==> src/rtl/tppe_weight_scheduler_pkg.sv <==
// rtl/tppe_weight_scheduler_pkg.sv - shared state encoding and index helpers for the weight scheduler
package tppe_weight_scheduler_pkg;

    typedef enum logic [2:0] {
        ST_IDLE,
        ST_FETCH,
        ST_WAIT_RSP,
        ST_ARMED,
        ST_ISSUE,
        ST_DRAIN
    } sched_state_e;

    function automatic int calc_cnt_w(input int n);
        return (n > 1) ? $clog2(n) : 1;
    endfunction

    function automatic int calc_addr_w(input int num_neurons, input int num_col_groups);
        return calc_cnt_w(num_neurons * num_col_groups);
    endfunction

    function automatic int scale_col_base(input int grp, input int parallel_factor);
        return grp * parallel_factor;
    endfunction

endpackage

==> src/rtl/tppe_weight_scheduler_pair_counter.sv <==
// rtl/tppe_weight_scheduler_pair_counter.sv - nested column-group / neuron walk with flat memory address
module tppe_weight_scheduler_pair_counter
    import tppe_weight_scheduler_pkg::*;
#(
    parameter int NUM_NEURONS    = 16,
    parameter int NEURON_ID_W    = 4,
    parameter int NUM_COL_GROUPS = 4,
    parameter int ADDR_W         = calc_addr_w(NUM_NEURONS, NUM_COL_GROUPS),
    parameter int GRP_W          = calc_cnt_w(NUM_COL_GROUPS)
) (
    input  logic                   clk,
    input  logic                   rst,
    input  logic                   clear,
    input  logic                   advance,
    output logic [NEURON_ID_W-1:0] neuron_idx,
    output logic [GRP_W-1:0]       grp,
    output logic                   last_pair,
    output logic [ADDR_W-1:0]      addr
);

    logic grp_last;

    assign grp_last  = (grp == GRP_W'(NUM_COL_GROUPS - 1));
    assign last_pair = grp_last && (neuron_idx == NEURON_ID_W'(NUM_NEURONS - 1));
    assign addr      = ADDR_W'(neuron_idx) * ADDR_W'(NUM_COL_GROUPS) + ADDR_W'(grp);

    // Advancing past the last pair wraps both indices so a looping pass restarts at pair 0.
    always_ff @(posedge clk or posedge rst) begin
        if (rst) begin
            neuron_idx <= '0;
            grp        <= '0;
        end else if (clear) begin
            neuron_idx <= '0;
            grp        <= '0;
        end else if (advance) begin
            if (grp_last) begin
                grp        <= '0;
                neuron_idx <= last_pair ? '0 : neuron_idx + 1'b1;
            end else begin
                grp <= grp + 1'b1;
            end
        end
    end

endmodule

==> src/rtl/tppe_weight_scheduler.sv <==
// rtl/tppe_weight_scheduler.sv - fetches weight patterns and issues one (neuron, column-group) pair per scan window
module tppe_weight_scheduler
    import tppe_weight_scheduler_pkg::*;
#(
    parameter int NUM_NEURONS     = 16,
    parameter int NEURON_ID_W     = 4,
    parameter int NUM_COL_GROUPS  = 4,
    parameter int PARALLEL_FACTOR = 4,
    parameter int COL_ID_W        = 4,
    parameter int T_WINDOW        = 16,
    parameter int ADDR_W          = calc_addr_w(NUM_NEURONS, NUM_COL_GROUPS),
    parameter int UNDERRUN_W      = 8
) (
    input  logic                                clk,
    input  logic                                rst,
    input  logic                                start,
    input  logic                                loop_en,
    input  logic                                abort,
    input  logic                                scan_start_en,
    output logic                                mem_req_valid,
    input  logic                                mem_req_ready,
    output logic [ADDR_W-1:0]                   mem_req_addr,
    input  logic                                mem_rsp_valid,
    input  logic [PARALLEL_FACTOR*T_WINDOW-1:0] mem_rsp_data,
    output logic                                tppe_enable,
    output logic                                weight_valid,
    output logic [NEURON_ID_W-1:0]              neuron_id,
    output logic [COL_ID_W-1:0]                 col_base,
    output logic [PARALLEL_FACTOR*T_WINDOW-1:0] weight_patterns,
    output logic                                busy,
    output logic                                done,
    output logic [UNDERRUN_W-1:0]               underrun_cnt
);

    localparam int GRP_W = calc_cnt_w(NUM_COL_GROUPS);

    sched_state_e           state_q, state_d;
    logic                   cnt_clear, cnt_advance, last_pair;
    logic                   capture, load_ids, strobe_missed;
    logic [NEURON_ID_W-1:0] neuron_idx;
    logic [GRP_W-1:0]       grp;

    tppe_weight_scheduler_pair_counter #(
        .NUM_NEURONS    (NUM_NEURONS),
        .NEURON_ID_W    (NEURON_ID_W),
        .NUM_COL_GROUPS (NUM_COL_GROUPS),
        .ADDR_W         (ADDR_W),
        .GRP_W          (GRP_W)
    ) u_pair_counter (
        .clk        (clk),
        .rst        (rst),
        .clear      (cnt_clear),
        .advance    (cnt_advance),
        .neuron_idx (neuron_idx),
        .grp        (grp),
        .last_pair  (last_pair),
        .addr       (mem_req_addr)
    );

    always_comb begin
        state_d       = state_q;
        cnt_clear     = 1'b0;
        cnt_advance   = 1'b0;
        mem_req_valid = 1'b0;
        weight_valid  = 1'b0;
        done          = 1'b0;
        capture       = 1'b0;
        load_ids      = 1'b0;
        strobe_missed = 1'b0;
        case (state_q)
            ST_IDLE: begin
                if (start && !abort) begin
                    cnt_clear = 1'b1;
                    state_d   = ST_FETCH;
                end
            end
            ST_FETCH: begin
                if (abort) begin
                    state_d = ST_IDLE;
                end else begin
                    mem_req_valid = 1'b1;
                    strobe_missed = scan_start_en;
                    if (mem_req_ready) state_d = ST_WAIT_RSP;
                end
            end
            ST_WAIT_RSP: begin
                // A response arriving with the abort is already consumed, so there is nothing to drain.
                if (abort) begin
                    state_d = mem_rsp_valid ? ST_IDLE : ST_DRAIN;
                end else begin
                    strobe_missed = scan_start_en;
                    if (mem_rsp_valid) begin
                        capture = 1'b1;
                        state_d = ST_ARMED;
                    end
                end
            end
            ST_ARMED: begin
                if (abort) begin
                    state_d = ST_IDLE;
                end else if (scan_start_en) begin
                    load_ids = 1'b1;
                    state_d  = ST_ISSUE;
                end
            end
            ST_ISSUE: begin
                if (abort) begin
                    state_d = ST_IDLE;
                end else begin
                    weight_valid = 1'b1;
                    cnt_advance  = 1'b1;
                    if (last_pair) begin
                        done    = 1'b1;
                        state_d = loop_en ? ST_FETCH : ST_IDLE;
                    end else begin
                        state_d = ST_FETCH;
                    end
                end
            end
            ST_DRAIN: begin
                if (mem_rsp_valid) state_d = ST_IDLE;
            end
            default: state_d = ST_IDLE;
        endcase
    end

    assign busy = (state_q != ST_IDLE);

    always_ff @(posedge clk or posedge rst) begin
        if (rst) begin
            state_q     <= ST_IDLE;
            tppe_enable <= 1'b0;
        end else begin
            state_q     <= state_d;
            tppe_enable <= busy;
        end
    end

    // Pair identity is latched on entry to ISSUE so it stays stable for the strobe and holds afterwards.
    always_ff @(posedge clk or posedge rst) begin
        if (rst) begin
            weight_patterns <= '0;
            neuron_id       <= '0;
            col_base        <= '0;
        end else begin
            if (capture) weight_patterns <= mem_rsp_data;
            if (load_ids) begin
                neuron_id <= neuron_idx;
                col_base  <= COL_ID_W'(scale_col_base(32'(grp), PARALLEL_FACTOR));
            end
        end
    end

    always_ff @(posedge clk or posedge rst) begin
        if (rst) begin
            underrun_cnt <= '0;
        end else if (strobe_missed && (underrun_cnt != '1)) begin
            underrun_cnt <= underrun_cnt + 1'b1;
        end
    end

endmodule
==> config.mk <==
export PLATFORM = ihp-sg13g2
export DESIGN_NAME = tppe_weight_scheduler
export DESIGN_NICKNAME = d
export VERILOG_FILES = /design/src/rtl/tppe_weight_scheduler_pkg.sv /design/src/rtl/tppe_weight_scheduler_pair_counter.sv /design/src/rtl/tppe_weight_scheduler.sv
export SDC_FILE = /design/constraint.sdc
export NUM_CORES = 1
export LEC_CHECK = 0
export BUFFER_PORTS_ARGS = -buffer_cell sg13g2_buf_2
export CAP_MARGIN = 20
export CORE_UTILIZATION = 54
export CTS_BUF_LIST = sg13g2_buf_8
export DETAILED_ROUTE_END_ITERATION = 8
export HOLD_SLACK_MARGIN = 0.03
export PLACE_DENSITY_LB_ADDON = 0.12
export SYNTH_ARGS = -nofsm -noshare
export SYNTH_HDL_FRONTEND = slang
export SYNTH_SLANG_ARGS = --single-unit
==> constraint.sdc <==
create_clock -name clk -period 4.35 [get_ports clk]
set_input_delay 0.435 -clock clk [delete_from_list [all_inputs] [get_ports clk]]
set_output_delay 0.435 -clock clk [all_outputs]
set_load 0.005 [all_outputs]
==> After elaboration in Yosys (flattened, before gate mapping) <==
Cells that the tools add are included.
{ "totals": {"regBits": 88, "input_bits": 72, "output_inout_bits": 91, "word_cells": 72} }
{ "classes": {"n_addsub": 4, "eq_ne": 13, "n_mux": 36, "reduce_logical": 11} }
{ "op_table": {"columns": ["operator", "n"], "rows": [
  ["2-to-1 mux 3 bit", 9],
  ["2-to-1 mux 1 bit", 19],
  ["case mux 3 bit (6 select lines)", 1],
  ["2-to-1 mux 4 bit", 4],
  ["!= test 3 bit, second input constant", 3],
  ["adder 8 x 1 -> 8 bit, second input constant", 1],
  ["!= test 8 bit, second input constant", 1],
  ["adder 6 x 2 -> 6 bit", 1],
  ["equality test 3 x 2 -> 1 bit, second input constant", 2],
  ["equality test 3 bit, second input constant", 2],
  ["2-to-1 mux 2 bit", 3],
  ["AND reduction 5 bit", 1],
  ["adder 4 x 1 -> 4 bit, second input constant", 1],
  ["equality test 4 bit, second input constant", 1],
  ["!= test 2 bit, second input constant", 2],
  ["nonzero test 2 bit", 2],
  ["equality test 3 x 1 -> 1 bit, second input constant", 1],
  ["logical AND 1 bit", 3],
  ["logical NOT 3 bit", 1],
  ["nonzero test 3 bit", 1],
  ["adder 2 x 1 -> 2 bit, second input constant", 1],
  ["equality test 2 bit, second input constant", 1],
  ["AND reduction 2 bit", 1],
  ["OR reduction 2 bit", 1],
  ["logical NOT 1 bit", 1]
]} }

==> Logic depth before layout (Yosys ltp) <==
Gate-level depths: netlist of run 1.
{ "depth": {"word_depth": 6, "depth_mapped": 6, "depth_no_buf": 4} }

==> Cells and area by module <==
A second synthesis of run 1 with hierarchy kept.
{ "unflattened": {"cells_unflattened": 264, "hier_area_um2": 6845.6} }
{ "modules_own_cells": {"columns": ["module", "n_inst", "cells_each", "area_each_um2", "seq_area_each_um2"], "rows": [
  ["tppe_weight_scheduler", 1, 230, 6294.0, 4017.1],
  ["tppe_weight_scheduler_pair_counter", 1, 34, 551.6, 293.9]
]} }

==> Least setup slack after synthesis of run 1 <==
OpenSTA, ideal clock, no wires.
{ "synth_timing": {"path_type": "input to output", "start": "input port abort", "end": "output port done", "arrival_ns": 0.775, "t_required_ns": 3.915, "slack_ns": 3.140, "path_stages": 3, "n_path_buf": 0, "cell_sequence": "nor2b_1 > nand3_1 > nor2_1"} }
{ "synth_via": {"elab_chain_len": 2} }
{ "synth_rtl": {"columns": ["item", "line", "text"], "rows": [
  ["from (decl)", "tppe_weight_scheduler.sv:18", "input logic abort,"],
  ["2-to-1 mux 1 bit", "tppe_weight_scheduler.sv:107", "if (abort) begin"],
  ["2-to-1 mux 1 bit", "tppe_weight_scheduler.sv:70", "case (state_q)"],
  ["to (decl)", "tppe_weight_scheduler.sv:31", "output logic done,"]
]} }
Every way passes these cells.

==> Worst setup path after layout of run 1 <==
{ "layout_timing": {"start": "input port abort", "end": "register weight_patterns[37]"} }
{ "layout_via": {"elab_chain_len": 2} }
{ "layout_rtl": {"columns": ["item", "line", "text"], "rows": [
  ["2-to-1 mux 1 bit", "tppe_weight_scheduler.sv:88", "if (abort) begin"],
  ["2-to-1 mux 1 bit", "tppe_weight_scheduler.sv:70", null],
  ["to (signal assigned)", "tppe_weight_scheduler.sv:146", "if (capture) weight_patterns <= mem_rsp_data;"],
  ["to (decl)", "tppe_weight_scheduler.sv:29", "output logic [PARALLEL_FACTOR*T_WINDOW-1:0] weight_patterns,"]
]} }
Every way passes these cells.
A chain may end at the register's enable or synchronous reset.

==> results of run 1 <==
## synth_stat cells, drive strengths merged
master,instances
xnor2,3
a21o,1
nor4,1
buf,13
nand2b,4
or2,2
and4,1
nor3,6
xor2,6
inv,9
a221oi,1
dfrbpq,88
nand3,5
a22oi,4
a21oi,1
mux2,73
nand4,6
nor2b,8
o21ai,5
tielo,1
and2,4
nand2,9
nor2,13
## worst paths after layout
check / end
hold / removal: neuron_id[3]
setup reg to reg: weight_patterns[37]
hold reg to reg: neuron_id[3]
setup / recovery: weight_patterns[37]
max in group asynchronous: weight_patterns[21]
min in group asynchronous: weight_patterns[20]
## critical path, cell delays in order
cell	delay, ns
buf_2	0.09
nor2_2	0.11
nand4_1	0.24
buf_1	0.23
buf_1	0.20
buf_1	0.21
mux2_2	0.19
## cells in the final DEF, fill, tap and decap left out, types with 6 or more instances in the layout
master	n
buf_1	24
buf_2	160
buf_8	17
dfrbpq_1	88
inv_1	17
mux2_1	69
nand2_1	9
nand4_1	6
nor2_1	11
nor2b_1	8
xor2_1	6
## power breakdown
group / internal [uW] / switching [uW]
clock: 290 / 200
sequential: 1490 / 106
combinational: 320 / 201
total: 2100 / 506
## flip-flops by register name, summed over array words and instances (netlist names)
name and count:
col_base 2, neuron_id 4, state_q 3, tppe_enable 1, u_pair_counter.grp 2, u_pair_counter.neuron_idx 4, underrun_cnt 8, weight_patterns 64
## logic make-up (layout without fill, tap and decap cells)
logic type	count (synthesis)	count (layout)	share of synthesized area [%]
compound gates	12	12	1.821
xor+xnor	9	9	1.902
buf+inv	22	218	6.156
flops	88	88	62.78
mux	73	73	19.39
other cells	1	2	0.1057
simple gates	59	59	7.847
## stage by stage
| step | hold slack, ns | setup WS [ns] | power (uW) | std cells |
|---|---|---|---|---|
| 4_1_cts | 0.2849 | 2.714 | 2625 | 461 |
| 3_5_place_dp | 0.2765 | 2.472 | 2131 | 436 |
| 3_3_place_gp | 0.2731 | 2.573 | 2117 | 436 |
| 6_report | 0.2835 | 2.745 | 2604 | 461 |
| 2_1_floorplan | 0.2702 | 2.186 | 1851 | 265 |
| 5_1_grt | 0.3096 | 2.646 | 2719 | 461 |
## per-layer routing
| metal | part of all wire, % | global-route usage (%) |
|---|---|---|
| Metal3 | 43 | 13.22 |
| Metal5 | 0 | 0 |
| Metal2 | 56 | 21.06 |
| Metal4 | 0.72 | 0 |
## final cells by class
type / instances / area share (%)
Inverter: 9 / 0.5715
Timing Repair Buffer: 184 / 18.97
Tie cell: 2 / 0.1693
Multi-Input combinational cell: 153 / 24.81
Sequential cell: 88 / 50.30
Clock inverter: 8 / 0.5080
Clock buffer: 17 / 4.678
==> impl_metrics.tcl, run 1 <==
set metrics [dict create \
    r2r_start "state_q[2]" \
    tap_cells 0 \
    ant_nets 0 \
    n_antenna_cell 0 \
    rows 29 \
    vias_per_cell 5.495 \
    antenna_found_initial 0 \
    metal4_length_um 96 \
    hold_path_depth 2 \
    setup.worst_path.end_class "flip-flop" \
    place_area_um2 8127 \
    grt.total_usage_pct 8.345 \
    start_kind "input pin" \
    setup_viol 0 \
    worstHoldStart "neuron_id[3]" \
    grt_pass1_wl_mm 19.99 \
    peakVddDrop_uv 5565 \
    violations "fanout limit" \
    max_slew_margin_pct 81.53 \
    cts_setup_buffers 0 \
    worst_pin_slew_ns 0.4631 \
    clock_latency_ns 0.22 \
    die_h_um 147.8 \
    grt_pass1_vias 2834 \
    numClockSinks 88 \
    cts_hold_buf 0 \
    synthCells 264 \
    min_period_over_period_pct 36.90 \
    nNetsFinal 527 \
    die_x_um 147.8 \
    cap_violations 0 \
    die-area_um2 21840 \
    syn_to_final_growth_pct 24.81 \
    status "finished with violations" \
    final_area_um2 8571 \
    grt_max_degree 17 \
    core-area_um2 12310 \
    cts_tree "built" \
    synth_area_per_cell_um2 26.01 \
    cts_resized 0 \
    numCtsBuffers 17 \
    finalSetupTns_ns 0 \
    grt_overflow 0 \
    synth_top_cell_by_area "dfrbpq_1" \
    dr_wl_metal3_mm 5.773 \
    drc_errors 0 \
    synthTopCellsByArea "dfrbpq_1 63%, mux2_1 18%, buf_16 4.0%" \
    cp.arrival_ns 1.71 \
    seq_area_um2 4311 \
    first_pass_iters 4 \
    clkTransAtPathRegs_ns 0.03 \
    ys_ff_latch 88 \
    vias 2533 \
    wl_mm 13.30 \
    hpwl_mm 10.84 \
    h-tree-depth 4 \
    leakagePower_uw 0.2937 \
    holdCritPathClass "flip-flop to flip-flop" \
    p_per_area_nw_per_um2 303.8 \
    rrSetupSlack_ns 2.81 \
    rsz0062_at_grt "no" \
    cts_buffer_depth 2 \
    metal2_length_mm 7.425 \
    cp_max_fo 8 \
    clock-root-buffer "buf_8" \
    worstPathRequired_ns 4.46 \
    wl_per_cell_um 28.84 \
    crit_path_start "abort" \
    multi_input_area_um2 2126 \
    utilization_pct 69.61 \
    synth_top_area_share_pct 62.78 \
    ys_warn_count 1 \
    rr_worst_depth 6 \
    numPortBuffers 160 \
    start_util_pct 55.78 \
    ios 163 \
    drt-initial-drc-count 131 \
    yosysUniqueCellTypes 29 \
    hold_violations 0 \
    syn_area_um2 6868 \
    ys_seq_area_share_pct 62.78 \
    drv_slew 0 \
    setup.worst_path.class "input pin to flip-flop" \
    drv_fanout 1 \
    fmax_ghz 0.6229 \
    clock_skew_ns 0.002817 \
    fillers 577 \
    drive_gt1_share_pct 40.13 \
    finalWeightedCongestion 0.5303 \
    fin_crit_ns 1.605 \
]
(Power assumes the default switching activity.)
==> run 2, diff against run 1 <==
--- a/config.mk
+++ b/config.mk
@@ -7,7 +7,7 @@
 export LEC_CHECK = 0
 export BUFFER_PORTS_ARGS = -buffer_cell sg13g2_buf_2
 export CAP_MARGIN = 20
-export CORE_UTILIZATION = 54
+export CORE_UTILIZATION = 46
 export CTS_BUF_LIST = sg13g2_buf_8
 export DETAILED_ROUTE_END_ITERATION = 8
 export HOLD_SLACK_MARGIN = 0.03
==> constraint.sdc (replaced) <==
create_clock -name clk -period 1.3 [get_ports clk]
set_input_delay 0.13 -clock clk [delete_from_list [all_inputs] [get_ports clk]]
set_output_delay 0.13 -clock clk [all_outputs]
set_load 0.005 [all_outputs]
==> impl_metrics.tcl, run 2 (synthesized netlist as in run 1, its figures left out) <==
set metrics [dict create \
    setup.worst_path.end_class "output port" \
    numPortBuffers 160 \
    die-area_um2 24710 \
    drv_fanout 1 \
    start_util_pct 48.07 \
    worst_pin_slew_ns 0.2613 \
    total_power_uw 8713 \
    numClockSinks 88 \
    fillers 715 \
    wl_per_cell_um 28.28 \
    top_register "weight_patterns" \
    worstPathRequired_ns 1.17 \
    clock_latency_ns 0.22 \
    drc_errors 0 \
    largest_reg_flops 64 \
    cp.arrival_ns 1.02 \
    grt_pass1_vias 2895 \
    grt_overflow 0 \
    numCtsBuffers 17 \
    final_cell_mix "168 x buf_2, 88 x dfrbpq_1, 69 x mux2_1" \
    nNetsFinal 535 \
    leakagePower_uw 0.4161 \
    cts_tree "built" \
    min_period_over_period_pct 88.71 \
    clock-root-buffer "buf_8" \
    first_pass_iters 4 \
    rows 31 \
    finalWeightedCongestion 0.5299 \
    max_slew_margin_pct 89.58 \
    clock_skew_ns 0.002776 \
    setup.worst_path.class "flip-flop to output port" \
    cts_buffer_depth 2 \
    violations "fanout limit" \
    cts_hold_buf 0 \
    fmax_ghz 0.8671 \
    p_per_area_nw_per_um2 1007 \
    grt.total_usage_pct 7.159 \
    place_area_um2 8201 \
    grt_pass1_wl_mm 19.77 \
    final_area_um2 8657 \
    cp_max_fo 8 \
    vias 2596 \
    start_kind "flip-flop" \
    drive_gt1_share_pct 41.79 \
    drt-initial-drc-count 91 \
    ios 163 \
    status "finished with violations" \
    setup_viol 0 \
    top_regs "weight_patterns: 64 flops, underrun_cnt: 8 flops" \
    rsz0062_at_grt "no" \
    hpwl_mm 10.71 \
    wl_mm 13.26 \
    grt_max_degree 17 \
    hold_violations 0 \
    peakVddDrop_uv 12010 \
    metal2_length_mm 6.959 \
    metal4_length_um 36 \
    rr_worst_depth 5 \
    vias_per_cell 5.535 \
    layout.cells.most_common "buf_2" \
    finalSetupTns_ns 0 \
    clkTransAtPathRegs_ns 0.03 \
    n_antenna_cell 0 \
    ant_nets 0 \
    syn_to_final_growth_pct 26.05 \
    antenna_found_initial 0 \
    die_x_um 157.2 \
    die_h_um 157.2 \
    drv_slew 0 \
    hold_path_depth 2 \
    holdCritPathClass "input pin to flip-flop" \
    core-area_um2 14290 \
    fin_crit_ns 1.153 \
    dr_wl_metal3_mm 6.265 \
    tap_cells 0 \
    cap_violations 0 \
    h-tree-depth 4 \
]
## run 2: critical path, stage by stage, from the launching register on
cell and delay, ns:
dfrbpq_1 0.20, buf_1 0.15, nor3_1 0.26, inv_1 0.10, buf_2 0.10
## run 2: final cells by class
class | instances | area (um^2) | area share [%]
inverter | 9 | 50.80 | 0.5869
multi-input combinational | 153 | 2130 | 24.61
clock buffer | 17 | 401.0 | 4.632
clock inverter | 8 | 43.55 | 0.5030
timing repair buffer | 192 | 1706 | 19.70
sequential | 88 | 4311 | 49.80
tie | 2 | 14.52 | 0.1677
## run 2: path summary, 6_finish.rpt
kind / start / to / slack, ns
max: state_q[0] / busy / 0.15
min: mem_rsp_data[5] / weight_patterns[5] / 0.1
max reg2reg: state_q[2] / weight_patterns[24] / 0.17
min reg2reg: neuron_id[3] / neuron_id[3] / 0.29
max in group asynchronous: rst / weight_patterns[62] / 0.68
min in group asynchronous: rst / weight_patterns[36] / 0.16
## run 2: through the flow
step	hold WS [ns]	setup WS, ns	std cells	util (%)
6_report	0.09721	0.1467	469	60.59
3_5_place_dp	0.2813	0.08629	443	57.40
4_1_cts	0.08171	0.04512	468	60.52
2_1_floorplan	0.2443	0.1946	265	-
5_1_grt	0.07222	0.03976	469	60.59
3_3_place_gp	0.2762	0.1267	443	57.40
## run 2: routing by layer
layer	track usage [%]	part of all wire, %
Metal3	12.03	47
Metal2	17.14	52
Metal4	0	0.27
Metal5	0	0
## run 2: report_power, final
group | internal (uW) | switching, uW
Clock | 970 | 679
Sequential | 4980 | 333
Combinational | 1080 | 673
## run 2: what timing repair did
action                                 CTS  global route
gates resized for setup                  0             1
setup buffers                            0             1
setup endpoints to repair                0             2
endpoints found under the hold margin    0             0
==> run 3, diff against run 2 <==
--- a/config.mk
+++ b/config.mk
@@ -7,6 +7,7 @@
 export LEC_CHECK = 0
 export BUFFER_PORTS_ARGS = -buffer_cell sg13g2_buf_2
 export CAP_MARGIN = 20
+export CORE_ASPECT_RATIO = 0.8
 export CORE_UTILIZATION = 46
 export CTS_BUF_LIST = sg13g2_buf_8
 export DETAILED_ROUTE_END_ITERATION = 8
==> impl_metrics.tcl, run 3 (synthesized netlist as in run 1, its figures left out) <==
set metrics [dict create \
    status "finished with violations" \
    violations "fanout limit" \
    holdWs_ns 0.09557 \
    drc_errors 0 \
    drv_slew 0 \
    clock_latency_ns 0.23 \
    hpwl_mm 10.79 \
    finalSetupTns_ns 0 \
    cts_tree "built" \
    vias_per_cell 5.504 \
    setup_viol 0 \
    finalWeightedCongestion 0.5606 \
    worst_pin_slew_ns 0.2261 \
    die-area_um2 24760 \
    n_antenna_cell 0 \
    start_kind "flip-flop" \
    h-tree-depth 4 \
    wl_mm 13.44 \
    numClockSinks 88 \
    min_period_over_period_pct 91.91 \
    nNetsFinal 540 \
    grt_max_degree 17 \
    setup.worst_path.end_class "output port" \
    hold_violations 0 \
    drive_gt1_share_pct 41.14 \
    rrSetupSlack_ns 0.17 \
    cts_hold_buf 0 \
    vias 2609 \
    cp.arrival_ns 1.06 \
    final_cell_mix "166 x buf_2, 88 x dfrbpq_1, 69 x mux2_1" \
    core-area_um2 14430 \
    cts_buffer_depth 2 \
    rows 28 \
    multi_input_area_um2 2126 \
    rr_worst_depth 6 \
    drv_fanout 1 \
    rsz0062_at_grt "no" \
    die_x_um 171.6 \
    ios 163 \
    fmax_ghz 0.8369 \
    numCtsBuffers 17 \
    grt_pass1_wl_mm 20.39 \
    top_regs "weight_patterns: 64 flops, underrun_cnt: 8 flops" \
    hold_path_depth 2 \
    ant_nets 0 \
    first_pass_iters 4 \
    crit_path_start "state_q[0]" \
    clkTransAtPathRegs_ns 0.03 \
    grt_overflow 0 \
    tap_cells 0 \
    seq_area_um2 4311 \
    p_per_area_nw_per_um2 1006 \
    holdCritPathClass "input pin to flip-flop" \
    top_register "weight_patterns" \
    die_h_um 144.3 \
    grt.total_usage_pct 7.348 \
    r2r_start "state_q[2]" \
    peakVddDrop_uv 21180 \
    fin_crit_ns 1.195 \
    start_util_pct 47.60 \
    drt-initial-drc-count 141 \
    worstHoldStart "mem_rsp_data[26]" \
    largest_reg_flops 64 \
    syn_to_final_growth_pct 26.68 \
    cp_max_fo 7 \
    clock_skew_ns 0.003517 \
    grt_pass1_vias 2973 \
    leakagePower_uw 0.4204 \
    antenna_found_initial 0 \
    fillers 737 \
    max_slew_margin_pct 90.98 \
    setup.worst_path.class "flip-flop to output port" \
    wl_per_cell_um 28.36 \
    clock-root-buffer "buf_8" \
    layout.cells.most_common "buf_2" \
    worstPathRequired_ns 1.17 \
    numPortBuffers 160 \
    cap_violations 0 \
]
## run 3: path summary, 6_finish.rpt
kind | to
worst max-delay path | mem_req_valid
worst min-delay path | weight_patterns[26]
worst max register to register | weight_patterns[31]
worst min register to register | neuron_id[3]
max in group asynchronous | weight_patterns[2]
min in group asynchronous | tppe_enable
## run 3: area by class of cell
cell class	count	share of cell area, %
repair buffers	197	20.15
inverters	9	0.5839
clock inverters	8	0.5005
tie cells	2	0.1668
clock buffers	17	4.609
flip-flops and latches	88	49.55
multi-input cells	153	24.44
## run 3: power by group
group	internal, uW	switching, uW
Combinational	1090	666
Sequential	4980	357
Clock	970	693
## run 3: routing by layer
layer | wire length, um | track usage [%] | vias up
Metal1 | - | - | 1400
Metal2 | 6869 | 17.08 | 1191
Metal3 | 6517 | 12.65 | 18
Metal4 | 57 | 0 | 0
Metal5 | 0 | 0 | -
## run 3: timing repair
action,in CTS,in global routing
setup buffers,0,1
gates resized for setup,0,1
setup endpoints to repair,0,1
## run 3: per-stage QoR
| step | util (%) | instance area (um^2) | instances | power, uW | worst slack [ns] |
|---|---|---|---|---|---|
| 3_3_place_gp | 57.16 | 8246 | 448 | 7129 | 0.1968 |
| 4_1_cts | 60.24 | 8691 | 473 | 8846 | 0.08591 |
| 5_1_grt | 60.30 | 8700 | 474 | 9190 | 0.001958 |
| 2_1_floorplan | - | 6877 | 265 | 6182 | 0.1946 |
| 3_5_place_dp | 57.16 | 8246 | 448 | 7162 | 0.1534 |
| 6_report | 60.30 | 8700 | 474 | 8756 | 0.1052 |
## run 3: critical path, cell delays in order (launching register included)
cell	delay [ns]
dfrbpq_1	0.21
buf_2	0.13
buf_1	0.10
nor2b_1	0.19
and2_1	0.14
buf_2	0.08
